**config.mk**
```make
export PLATFORM = ihp-sg13g2
export DESIGN_NAME = imem_loader
export DESIGN_NICKNAME = d
export VERILOG_FILES = /design/src/rtl/imem_loader_pkg.sv /design/src/rtl/imem_loader_byte_packer.sv /design/src/rtl/imem_loader.sv
export SDC_FILE = /design/constraint.sdc
export NUM_CORES = 1
export LEC_CHECK = 0
export BUFFER_PORTS_ARGS = -buffer_cell sg13g2_buf_4
export CAP_MARGIN = 10
export CORE_MARGIN = 25
export CORE_UTILIZATION = 49
export DETAILED_ROUTE_END_ITERATION = 8
export GPL_ROUTABILITY_DRIVEN = 0
export MAX_ROUTING_LAYER = Metal4
export PLACE_DENSITY = 0.76
export SETUP_SLACK_MARGIN = 0.15
export SKIP_CTS_REPAIR_TIMING = 1
export SLEW_MARGIN = 15
export SYNTH_ARGS = -nofsm -noshare
export SYNTH_HDL_FRONTEND = slang
export SYNTH_SLANG_ARGS = --single-unit
export TNS_END_PERCENT = 10
```
**constraint.sdc**
```tcl
create_clock -name clk -period 1.6 [get_ports clk]
set_clock_uncertainty 0.15 [all_clocks]
set_input_delay 0.16 -clock clk [delete_from_list [all_inputs] [get_ports clk]]
set_output_delay 0.16 -clock clk [all_outputs]
set_load 0.02 [all_outputs]
```
**src/rtl/imem_loader_pkg.sv**
```systemverilog
// Shared types and constants for the instruction-memory boot loader.
// Optional trailer checksum is enabled by defining IMEM_LOADER_CHECKSUM_EN.
package imem_loader_pkg;

  typedef enum logic [2:0] {
    LEN_HI,
    LEN_LO,
    DATA,
    CHECK,
    DRAIN,
    DONE,
    ERROR
  } state_t;

  localparam int HDR_BYTES  = 2;
  localparam int WORD_BYTES = 4;

  // Low byte-address bits that must be zero for a word-aligned base.
  localparam logic [31:0] ADDR_ALIGN_MASK = 32'(WORD_BYTES - 1);

endpackage

```
**src/rtl/imem_loader_byte_packer.sv**
```systemverilog
// Packs accepted bytes MSB-first into 32-bit words; the word is presented
// with a one-cycle valid strobe the cycle after its fourth byte.
module imem_loader_byte_packer
  import imem_loader_pkg::*;
(
  input  logic        clk,
  input  logic        reset,
  input  logic        i_valid,
  input  logic [7:0]  i_data,
  output logic        o_fourth,
  output logic        o_word_valid,
  output logic [31:0] o_word
);

  logic [1:0]  r_cnt;
  logic [31:0] r_shift;
  logic        r_word_valid;

  always_ff @(posedge clk) begin
    if (reset) begin
      r_cnt        <= 2'd0;
      r_shift      <= 32'd0;
      r_word_valid <= 1'b0;
    end else begin
      r_word_valid <= i_valid && o_fourth;
      if (i_valid) begin
        r_shift <= {r_shift[23:0], i_data};
        r_cnt   <= r_cnt + 2'd1;
      end
    end
  end

  // The shift register still holds the finished word during the strobe cycle,
  // even if the next word's first byte arrives on that same cycle.
  assign o_fourth     = (r_cnt == 2'(WORD_BYTES - 1));
  assign o_word_valid = r_word_valid;
  assign o_word       = r_shift;

endmodule

```
**src/rtl/imem_loader.sv**
```systemverilog
// Boot-time instruction-memory writer: header length, big-endian words, CPU release.
// Define IMEM_LOADER_CHECKSUM_EN to require an XOR trailer byte after the payload.
//
// state  | meaning
// LEN_HI | waiting for word-count high byte
// LEN_LO | waiting for word-count low byte
// DATA   | packing payload bytes, writing words
// CHECK  | waiting for the checksum trailer byte
// DRAIN  | one quiet cycle so the last write lands first
// DONE   | image loaded, CPU released
// ERROR  | overflow or bad checksum, CPU held
module imem_loader
  import imem_loader_pkg::*;
#(
  parameter int          ADDR_W    = 8,
  parameter logic [31:0] BASE_ADDR = 32'h0000_0000
) (
  input  logic        clk,
  input  logic        reset,
  input  logic        rx_valid,
  input  logic [7:0]  rx_data,
  output logic        rx_ready,
  output logic        imem_we,
  output logic [31:0] imem_addr,
  output logic [31:0] imem_wdata,
  output logic        cpu_reset,
  output logic        load_done,
  output logic        load_error
);

  localparam logic [31:0] BASE_AL   = BASE_ADDR & ~ADDR_ALIGN_MASK;
  localparam logic [16:0] CAP_WORDS = (ADDR_W >= 16) ? 17'h10000 : 17'(1 << ADDR_W);

  state_t      r_state, w_state_nxt;
  logic [15:0] r_len;
  logic [15:0] r_word_idx;
  logic        r_rx_ready, w_ready_nxt;
  logic        r_ovf;
  logic        w_accept, w_pk_valid, w_fourth, w_word_valid;
  logic        w_in_range, w_last_byte, w_last_word, w_fail;
  logic [31:0] w_word;
  state_t      w_after_payload;

`ifdef IMEM_LOADER_CHECKSUM_EN
  logic [7:0]  r_csum;
  logic        r_csum_bad;
  assign w_after_payload = CHECK;
  assign w_fail          = r_ovf | r_csum_bad;
`else
  assign w_after_payload = DRAIN;
  assign w_fail          = r_ovf;
`endif

  assign w_accept     = rx_valid & r_rx_ready;
  assign w_pk_valid   = w_accept & (r_state == DATA);
  assign w_in_range   = ({1'b0, r_word_idx} < CAP_WORDS);
  assign w_last_byte  = w_pk_valid & w_fourth & (r_word_idx == r_len - 16'd1);
  assign w_last_word  = w_word_valid & (r_state == DATA) & (r_word_idx == r_len - 16'd1);

  imem_loader_byte_packer u_packer (
    .clk          (clk),
    .reset        (reset),
    .i_valid      (w_pk_valid),
    .i_data       (rx_data),
    .o_fourth     (w_fourth),
    .o_word_valid (w_word_valid),
    .o_word       (w_word)
  );

  always_comb begin
    w_state_nxt = r_state;
    case (r_state)
      LEN_HI: if (w_accept) w_state_nxt = LEN_LO;
      LEN_LO: if (w_accept) w_state_nxt = ({r_len[15:8], rx_data} == 16'd0) ? w_after_payload : DATA;
      DATA:   if (w_last_word) w_state_nxt = w_after_payload;
`ifdef IMEM_LOADER_CHECKSUM_EN
      CHECK:  if (w_accept) w_state_nxt = DRAIN;
`endif
      DRAIN:  w_state_nxt = w_fail ? ERROR : DONE;
      DONE:   w_state_nxt = DONE;
      ERROR:  w_state_nxt = ERROR;
      default: w_state_nxt = LEN_HI;
    endcase
    // Stop accepting once the final payload byte is in, until the state moves on.
    w_ready_nxt = (w_state_nxt == LEN_HI || w_state_nxt == LEN_LO ||
                   w_state_nxt == DATA   || w_state_nxt == CHECK) && !w_last_byte;
  end

  always_ff @(posedge clk) begin
    if (reset) begin
      r_state    <= LEN_HI;
      r_len      <= 16'd0;
      r_word_idx <= 16'd0;
      r_rx_ready <= 1'b0;
      r_ovf      <= 1'b0;
    end else begin
      r_state    <= w_state_nxt;
      r_rx_ready <= w_ready_nxt;
      if (w_accept && r_state == LEN_HI) r_len[15:8] <= rx_data;
      if (w_accept && r_state == LEN_LO) r_len[7:0]  <= rx_data;
      if (w_word_valid && r_state == DATA) begin
        r_word_idx <= r_word_idx + 16'd1;
        if (!w_in_range) r_ovf <= 1'b1;
      end
    end
  end

`ifdef IMEM_LOADER_CHECKSUM_EN
  always_ff @(posedge clk) begin
    if (reset) begin
      r_csum     <= 8'd0;
      r_csum_bad <= 1'b0;
    end else begin
      if (w_pk_valid) r_csum <= r_csum ^ rx_data;
      if (w_accept && r_state == CHECK) r_csum_bad <= (rx_data != r_csum);
    end
  end
`endif

  assign rx_ready   = r_rx_ready;
  assign imem_we    = w_word_valid & (r_state == DATA) & w_in_range;
  assign imem_addr  = BASE_AL + 32'({r_word_idx, 2'b00});
  assign imem_wdata = w_word;
  assign cpu_reset  = (r_state != DONE);
  assign load_done  = (r_state == DONE);
  assign load_error = (r_state == ERROR);

endmodule

```
After elaboration in Yosys (flattened, before gate mapping)
Cells that the tools add are included.
Word-level totals
  bits in registers: 72
  output and inout bits: 69
  word-level logic and storage cells: 51
Cells by class
  add/sub/neg operators: 3
  magnitude comparators: 1
  equality and inequality tests: 11
  muxes and demuxes: 6
  bitwise gates (word level): 8
  reduce and logical (&&, ||, !) cells: 13
Operators by type and width (number)
  $pmux W3 S6: 1
  $add A16 B1 Y16 const B: 1
  $eq A16 B16 Y1: 1
  $logic_not A16 Y1: 1
  $lt A16 B9 Y1 const B: 1
  $sub A16 B1 Y16 const B: 1
  $mux W3: 4
  $eq A3 B2 Y1 const B: 3
  $eq A3 B3 Y1 const B: 3
  $and A1 B1 Y1: 7
  $eq A3 B1 Y1 const B: 2
  $logic_not A3 Y1: 2
  $logic_and A1 B1 Y1: 5
  $logic_or A1 B1 Y1: 3
  $ne A3 B3 Y1 const B: 1
  $add A2 B1 Y2 const B: 1
  $eq A2 B2 Y1 const B: 1
  $mux W2: 1
  $reduce_and A2 Y1: 1
  $logic_not A1 Y1: 1
  $not A1 Y1: 1

Longest topological paths before layout
Gate-level depths: netlist (run 1).
  depth after elaboration: 10
  gate-level depth with buffers: 7
  gate-level depth less buffers: 6

By module
From an unflattened synthesis (run 1), not the netlist that was laid out.
Second synthesis, totals
  cells, all modules: 416
  area total of the unflattened synthesis: 7114.2 sq um
By module, submodules not included
  imem_loader: instances 1, cells an instance 264, area each 4213.0 sq um, sequential area each 1812.6 sq um
  imem_loader_byte_packer: instances 1, cells an instance 152, area each 2901.2 sq um, sequential area each 1714.6 sq um

Worst setup path before layout (run 1)
OpenSTA, ideal clock, no wires.
  path type: reg-to-reg
  start point: register r_len[0]
  end point: register r_state[2]
  arrival: 1.298 ns
  data required time: 1.333 ns
  slack: 0.036 ns
  stages on the path, launching flop included: 7
  path buffers: 0
  period minus slack after synthesis: 1.564 ns
  cell sequence: dfrbpq_1 nor4_2 nand3_1 mux2_1 a221oi_1 and4_1 a21o_1
Between the ends
  word-level cells in the longest chain between the ends: 5
RTL lines
  start, declared: line imem_loader.sv:35  | logic [15:0] r_len;
  start signal, assigned: line imem_loader.sv:100  | if (w_accept && r_state == LEN_LO) r_len[7:0] <= rx_data;
  $sub A16 B1 Y16: line imem_loader.sv:58  | assign w_last_word = w_word_valid & (r_state == DATA) & (r_word_idx == r_len - 16'd1);
  $eq A16 B16 Y1: line imem_loader.sv:58
  $and A1 B1 Y1: line imem_loader.sv:58
  $mux W3: line imem_loader.sv:75  | DATA: if (w_last_word) w_state_nxt = w_after_payload;
  $pmux W3 S6: line imem_loader.sv:72  | case (r_state)
  end signal, assigned: line imem_loader.sv:97  | r_state <= w_state_nxt;
  end, declared: line imem_loader.sv:34  | state_t r_state, w_state_nxt;
Every way passes these cells.
A chain may end at the register's enable or synchronous reset.

Final worst setup path (run 1)
  start point: register r_len[6]
  end point: register r_state[1]
The elaborated chain is that of the path after synthesis.

==> results_dict.tcl, run 1 <==
set metrics [dict create \
    yosys_most_used_dff "dfrbpq_1" \
    grt_start_max_net_pins 17 \
    report.final.slew_viol_count 0 \
    layout_worst_path_cycle_share_pct 95.23 \
    required_ps 1650 \
    leakagePower_nw 337.5 \
    grtUsagemetal2_pct 18.14 \
    dp_slack_ps 19.17 \
    dieArea_um2 28530 \
    max_stage_delay_ps 240 \
    cp-start-kind "flip-flop" \
    rsz0062_at_grt "yes" \
    critical_path.cell_chain "nor4_2 > nand3b_1 > mux2_1 > a221oi_1 > and3_1 > a221oi_1" \
    first_pass_iters 4 \
    synth-seq-cells 72 \
    drv_fanout 1 \
    fin_cells 631 \
    syn_area_um2 6927 \
    n_antenna_cell 0 \
    min_period_ps 1524 \
    ios 80 \
    whs_ps 15.64 \
    synth_most_common_cell "nand2_1" \
    place_area_um2 8553 \
    cts_max_path_buffers 2 \
    clock-root-buffer "buf_4" \
    ys_warn_count 1 \
    synth_top_area_share_pct 50.92 \
    routed_via_density 5.265 \
    crit_buf_inv 0 \
    clock_latency_ps 340 \
    power_density_nw_per_um2 433.6 \
    dp_hpwl_mm 11.43 \
    die_w_um 168.9 \
    cts_tree "built" \
    drv_cap 0 \
    yosys-top-cells-count "nand2_1, dfrbpq_1, a21oi_1, buf_1, nor2_1" \
    antenna_left 0 \
    overflow 0 \
    hold_viol 0 \
    synth_area_leaders "dfrbpq_1, nand2_1, mux2_1, a21oi_1, xnor2_1" \
    antenna_found_initial 0 \
    synth_seq_area_share_pct 50.92 \
    finalSetupViolations 0 \
    tightest_slew_ps 235.9 \
    synthCells 420 \
    combPwrFrac_pct 6.0 \
    clkPwrFrac_pct 32.9 \
    multi_input_area_um2 3150 \
    start_util_pct 50.07 \
    drt-metal2-wl_mm 8.290 \
    violations "fanout limit" \
    finalInstanceArea_um2 9333 \
    grt_most_used_layer "Metal2" \
    vias 3322 \
    dr_wl_metal3_mm 6.060 \
    wl_per_cell_um 23.09 \
    seq_area_um2 3540 \
    ys_types 31 \
    core_area_um2 13840 \
    path_class "flip-flop to flip-flop" \
    final_nets 629 \
    p_switching_mw 0.6610 \
    die_y_um 168.9 \
    syn_to_final_growth_pct 34.73 \
    wl_metal4_um 220 \
    grt_pass1_vias 3373 \
    grt_pass1_wl_mm 22.39 \
    finalWirelength_mm 14.57 \
    peakVddDrop_uv 10340 \
    rows 31 \
    grt_util_metal4_pct 0 \
    critPathSlowestCell "nor4_2" \
    n_fill_cell 687 \
    fmax_mhz 656.3 \
    clkSinkCount 72 \
    path_common_cell "a221oi_1" \
    ctsHtreeMaxLevel 4 \
    switching_share_pct 16.34 \
    post-route-drc-count 0 \
    dpl.cell_count 581 \
    power.internal_mw 3.385 \
    worstHoldPathType "input pin to flip-flop" \
    cts-buffers-inserted 17 \
    grt.metal3_usage_pct 10.65 \
    drive_above_1_share_pct 18.38 \
    first_iter_violations 168 \
    cts.clk_slew.worst_paths_ps 40 \
    arrival_ps 1580 \
    crit_family "simple AND/OR/NAND/NOR gates" \
    track_usage_pct 9.687 \
    synth.avg_cell_area_um2 16.49 \
    relSlewSlack_pct 90.59 \
    sequentialPowerShare_pct 61.0 \
    path_max_fanout 5 \
    endpoint_kind "flip-flop" \
    tap_cells 0 \
    synth_top_area_cell "dfrbpq_1" \
    numPortBuffers 63 \
    timing.final.ws_setup_ps 76.35 \
    outcome "complete, but fails checks" \
]
## path summary, 6_finish.rpt
check / cells past startpoint / endpoint / slack, ps / start
max: 6 / r_state[1] / 80 / r_len[6]
min: 5 / u_packer.o_word_valid / 20 / rx_valid
max reg2reg: 6 / r_state[1] / 80 / r_len[6]
min reg2reg: 2 / r_ovf / 140 / r_ovf
## power groups by stage
| stage | clock, mW | combinational, mW | sequential, mW |
|---|---|---|---|
| after floorplan | 0 | 0.160 | 2.49 |
| after detailed placement | 0 | 0.211 | 2.49 |
| after CTS | 1.36 | 0.212 | 2.47 |
| final | 1.33 | 0.244 | 2.47 |
| after global routing | 1.44 | 0.266 | 2.47 |
| after global placement | 0 | 0.206 | 2.49 |
## final cells by class
cell class	instances	area share [%]
multi-input combinational	305	33.75
inverter	8	0.4666
sequential	72	37.93
clock buffer	24	4.743
tie	88	6.843
timing repair buffer	126	15.80
clock inverter	8	0.4666
## per-layer routing
metal / share of wire [%] / vias to the layer above
Metal4: 1.5 / 0
Metal5: 0 / -
Metal1: - / 1770
Metal3: 42 / 56
Metal2: 57 / 1496
## cell usage in the layout (no fill, tap or decap), types with 4 or more instances in the layout
cell,instances
dfrbpq_1,65
nand2_1,82
buf_4,64
tielo,16
dfrbpq_2,7
nand4_1,7
buf_1,49
nor2b_1,21
nor4_2,5
nor3_1,8
xnor2_1,20
inv_1,16
o21ai_1,4
buf_8,16
buf_2,12
nand3b_1,5
nor2_1,30
dlygate4sd3_1,9
nand3_1,12
tiehi,72
and2_1,4
a21oi_1,37
mux2_1,19
a221oi_1,4
nor4_1,4
xor2_1,16
## tightest hold or removal path: stages
cell and delay (ps):
buf_4 60, nand2_1 70, nor3_1 80, nand3_1 60, nor2_1 30
## cell families (layout without fill, tap and decap cells)
| family | count (synthesis) | count (layout) | share of synthesized area (%) |
|---|---|---|---|
| other | 2 | 88 | 0.2095 |
| buffers and inverters | 41 | 166 | 4.191 |
| AND/OR/NAND/NOR | 200 | 200 | 24.88 |
| flip-flops | 72 | 72 | 50.92 |
| multiplexers | 21 | 21 | 5.553 |
| AO/OA/AOI/OAI | 48 | 48 | 6.704 |
| XOR/XNOR | 36 | 36 | 7.543 |
## state kept, by name, summed over array words and instances, names as in the netlist
name	flops
r_word_idx	16
u_packer.o_word_valid	1
r_state	3
r_len	16
u_packer.o_word	32
r_ovf	1
rx_ready	1
u_packer.r_cnt	2
## stage by stage
| stage | total power [mW] | setup TNS [ps] | utilization (%) |
|---|---|---|---|
| floorplan | 2.654 | 0 | - |
| finish | 4.047 | 0 | 67.45 |
| global route | 4.180 | -10.74 | 67.45 |
| global placement | 2.700 | 0 | 61.81 |
| CTS | 4.040 | -58.24 | 65.33 |
| detailed placement | 2.706 | 0 | 61.81 |
No activity file was read; power rests on OpenSTA's default activity.
==> inputs of run 2 (changes only) <==
--- a/config.mk
+++ b/config.mk
@@ -9,10 +9,11 @@
 export CAP_MARGIN = 10
 export CORE_MARGIN = 25
 export CORE_UTILIZATION = 49
+export CTS_CLUSTER_SIZE = 6
 export DETAILED_ROUTE_END_ITERATION = 8
 export GPL_ROUTABILITY_DRIVEN = 0
 export MAX_ROUTING_LAYER = Metal4
-export PLACE_DENSITY = 0.76
+export PLACE_DENSITY = 0.73
 export SETUP_SLACK_MARGIN = 0.15
 export SKIP_CTS_REPAIR_TIMING = 1
 export SLEW_MARGIN = 15
==> constraint.sdc (replaced) <==
create_clock -name clk -period 2 [get_ports clk]
set_clock_uncertainty 0.15 [all_clocks]
set_input_delay 0.2 -clock clk [delete_from_list [all_inputs] [get_ports clk]]
set_output_delay 0.2 -clock clk [all_outputs]
set_load 0.02 [all_outputs]
==> results_dict.tcl, run 2 (synthesized netlist as in run 1, its figures left out) <==
set metrics [dict create \
    outcome "complete, but fails checks" \
    violations "fanout limit" \
    dp_hpwl_mm 11.02 \
    rows 31 \
    ctsHtreeMaxLevel 4 \
    dieArea_um2 28530 \
    tightest_slew_ps 391.5 \
    routed_via_density 5.279 \
    cp-start-kind "flip-flop" \
    finalInstanceArea_um2 8987 \
    overflow 0 \
    wl_per_cell_um 23.39 \
    path_class "flip-flop to flip-flop" \
    critical_path.endpoint "r_state[2]" \
    finalWirelength_mm 13.90 \
    post-route-util_pct 64.95 \
    cts_max_path_buffers 2 \
    clkSinkCount 72 \
    critPathSlowestCell "nor4_2" \
    n_fill_cell 716 \
    tap_cells 0 \
    worstHoldPathType "input pin to flip-flop" \
    cts_tree "built" \
    leakagePower_nw 350.9 \
    final_common_cell "nand2_1" \
    antenna_left 0 \
    max_stage_delay_ps 340 \
    layout_worst_path_cycle_share_pct 84.23 \
    start_util_pct 50.07 \
    drive_above_1_share_pct 14.98 \
    first_iter_violations 139 \
    report.final.slew_viol_count 0 \
    clock_latency_ps 330 \
    drv_cap 0 \
    die_w_um 168.9 \
    hold_viol 0 \
    endpoint_kind "flip-flop" \
    finalSetupViolations 0 \
    drv_fanout 1 \
    peakVddDrop_uv 13370 \
    worstReg2RegEnd "r_state[2]" \
    largest_register_ff_count 32 \
    critical_path.cell_chain "nor4_2 > nand3_1 > mux2_1 > a221oi_1 > and4_1 > a21o_1" \
    clock-root-buffer "buf_4" \
    grt_pass1_wl_mm 21.38 \
    vias 3136 \
    place_area_um2 8404 \
    cts-buffers-inserted 17 \
    first_pass_iters 4 \
    r2r_slack_ps 320 \
    grt_pass1_vias 3170 \
    track_usage_pct 9.179 \
    relSlewSlack_pct 84.39 \
    rsz0062_at_grt "no" \
    final_cell_mix "nand2_1, dfrbpq_1, tiehi, buf_4, a21oi_1" \
    power_density_nw_per_um2 352.1 \
    fmax_mhz 593.6 \
    post-route-drc-count 0 \
    r2r_start "r_len[0]" \
    path_max_fanout 8 \
    required_ps 2060 \
    core_area_um2 13840 \
    antenna_found_initial 0 \
    numPortBuffers 63 \
    die_y_um 168.9 \
    cts.clk_slew.worst_paths_ps 30 \
    worstHoldPathCells 5 \
    startpoint "r_len[0]" \
    grt_start_max_net_pins 17 \
    syn_to_final_growth_pct 29.73 \
    final_nets 599 \
    fin_tns_setup_ps 0 \
    reg2regPathDepth 6 \
    min_period_ps 1685 \
    n_antenna_cell 0 \
    ios 80 \
    arrival_ps 1750 \
]
-- run 2: changes by cell type in the layout (fill, tap and decap cells not counted), sizes merged --
cell / previous run / this run
buf: 141 / 104
-- run 2: worst min path at each step --
stage	end	startpoint	slack, ps
4_1_cts	u_packer.o_word[14]	reset	-140
3_3_place_gp	r_ovf	r_ovf	130
6_report	u_packer.o_word_valid	rx_valid	40
5_1_grt	u_packer.o_word_valid	rx_valid	40
2_1_floorplan	r_ovf	r_ovf	110
3_5_place_dp	r_ovf	r_ovf	130
-- run 2: through the flow --
stage / hold WS [ps] / worst slack (ps) / cells / power, mW
after CTS: -141.2 / 319.2 / 585 / 3.170
after global placement: 130.3 / 382.5 / 560 / 2.157
final: 39.60 / 315.4 / 594 / 3.164
after floorplan: 111.6 / 435.8 / 506 / 2.123
after detailed placement: 131.4 / 334.6 / 560 / 2.160
after global routing: 36.20 / 192.5 / 594 / 3.265
-- run 2: routing by layer --
metal	wire [um]	share of wire, %	up-vias	global-route usage [%]
Metal3	6041	43	55	10.47
Metal4	357	2.6	0	0
Metal5	0	0	-	-
Metal2	7496	54	1382	16.68
Metal1	-	-	1699	-
-- run 2: area by class of cell --
type / count / area [um2] / area share, %
clock inverters: 8 / 43.55 / 0.4846
flip-flops and latches: 72 / 3527 / 39.25
clock buffers: 17 / 391.9 / 4.361
repair buffers: 96 / 1246 / 13.87
inverters: 8 / 43.55 / 0.4846
tie cells: 88 / 638.7 / 7.107
multi-input cells: 305 / 3095 / 34.44
-- run 2: power breakdown --
part | switching [mW] | internal [mW] | total, mW
sequential | 0.0143 | 1.97 | 1.98
combinational | 0.0955 | 0.0811 | 0.177
clock | 0.394 | 0.614 | 1.01
-- run 2: critical path, delay by kind of cell (launching register included) --
family,cells,cell delay [ps]
simple gates,3,770
mux,1,160
flops,1,230
compound gates,2,260
==> inputs of run 3 (changes only) <==
==> constraint.sdc (replaced) <==
create_clock -name clk -period 1.58 [get_ports clk]
set_clock_uncertainty 0.15 [all_clocks]
set_input_delay 0.158 -clock clk [delete_from_list [all_inputs] [get_ports clk]]
set_output_delay 0.158 -clock clk [all_outputs]
set_load 0.02 [all_outputs]
==> results_dict.tcl, run 3 (synthesized netlist as in run 1, its figures left out) <==
set metrics [dict create \
    power_density_nw_per_um2 439.1 \
    required_ps 1650 \
    dp_hpwl_mm 11.57 \
    outcome "complete, but fails checks" \
    final_cell_mix "nand2_1, tiehi, buf_4, dfrbpq_1, buf_1" \
    fin_cells 636 \
    final_common_cell "nand2_1" \
    syn_to_final_growth_pct 35.33 \
    routed_via_density 5.256 \
    post-route-drc-count 0 \
    drv_fanout 1 \
    fmax_mhz 634.9 \
    drv_cap 0 \
    cts-buffers-inserted 17 \
    n_antenna_cell 0 \
    clock-root-buffer "buf_4" \
    grt_pass1_wl_mm 22.92 \
    finalSetupViolations 0 \
    final_nets 634 \
    grt_start_max_net_pins 17 \
    vias 3343 \
    relSlewSlack_pct 90.83 \
    drive_above_1_share_pct 17.92 \
    ios 80 \
    violations "fanout limit" \
    grt_pass1_vias 3400 \
    start_util_pct 50.07 \
    ctsHtreeMaxLevel 4 \
    finalWirelength_mm 14.65 \
    dpl.cell_count 586 \
    min_period_ps 1575 \
    rsz0062_at_grt "yes" \
    path_max_fanout 5 \
    rows 31 \
    hold_viol 0 \
    leakagePower_nw 338.5 \
    antenna_found_initial 0 \
    cts_tree "built" \
    die_y_um 168.9 \
    n_fill_cell 669 \
    track_usage_pct 9.865 \
    cts_max_path_buffers 2 \
    endpoint_kind "flip-flop" \
    first_pass_iters 4 \
    dieArea_um2 28530 \
    cts.clk_slew.worst_paths_ps 40 \
    tightest_slew_ps 229.9 \
    clkSinkCount 72 \
    numPortBuffers 63 \
    wl_per_cell_um 23.03 \
    layout_worst_path_cycle_share_pct 99.68 \
    antenna_left 0 \
    cp-start-kind "flip-flop" \
    overflow 0 \
    die_w_um 168.9 \
    report.final.slew_viol_count 0 \
    fin_tns_setup_ps 0 \
    largest_register_ff_count 32 \
    arrival_ps 1650 \
    tap_cells 0 \
    clock_latency_ps 340 \
    worstHoldPathType "input pin to flip-flop" \
    peakVddDrop_uv 9957 \
    path_class "flip-flop to flip-flop" \
    first_iter_violations 122 \
    core_area_um2 13840 \
]
-- run 3: layer usage --
metal / wire length, um / GRT usage, % / up-vias
Metal1: - / - / 1782
Metal2: 8109 / 18.56 / 1508
Metal3: 6264 / 10.77 / 53
Metal4: 274 / 0 / 0
Metal5: 0 / - / -
-- run 3: final timing paths --
path           endpoint  cells past startpoint  startpoint  slack [ps]
max          r_state[2]                      7    r_len[6]           5
min reg2reg       r_ovf                      2       r_ovf         140
max reg2reg  r_state[2]                      7    r_len[6]           5
min          r_state[0]                      5    rx_valid          30
-- run 3: critical path, cell delays in order, from the launching register on --
cell      delay (ps)
dfrbpq_2         190
nor4_2           240
nand3_1          130
buf_2            120
mux2_1           130
a221oi_1         180
and4_1           220
a21o_1           110
-- run 3: area by class of cell --
cell class / count / area, um2 / area share [%]
flip-flops and latches: 72 / 3544 / 37.80
clock inverters: 8 / 43.55 / 0.4645
clock buffers: 24 / 442.7 / 4.722
multi-input cells: 305 / 3141 / 33.50
tie cells: 88 / 638.7 / 6.812
inverters: 8 / 43.55 / 0.4645
repair buffers: 131 / 1522 / 16.24
-- run 3: per-stage QoR --
stage          util, %  worst slack [ps]  hold WS [ps]  cell area, um2  power (mW)
2_1_floorplan        -             61.58         111.6            7555       2.688
3_3_place_gp     62.06             87.71         126.2            8588       2.738
3_5_place_dp     62.06            -6.924         128.6            8588       2.742
4_1_cts          65.58            -34.92        -168.3            9074       4.095
5_1_grt          67.76            -77.21         48.65            9375       4.246
6_report         67.76             5.039         34.01            9375       4.117
-- run 3: power by group --
part	switching, mW	internal (mW)	total [mW]
registers	0.0129	2.49	2.50
logic	0.135	0.118	0.253
clock network	0.534	0.828	1.36
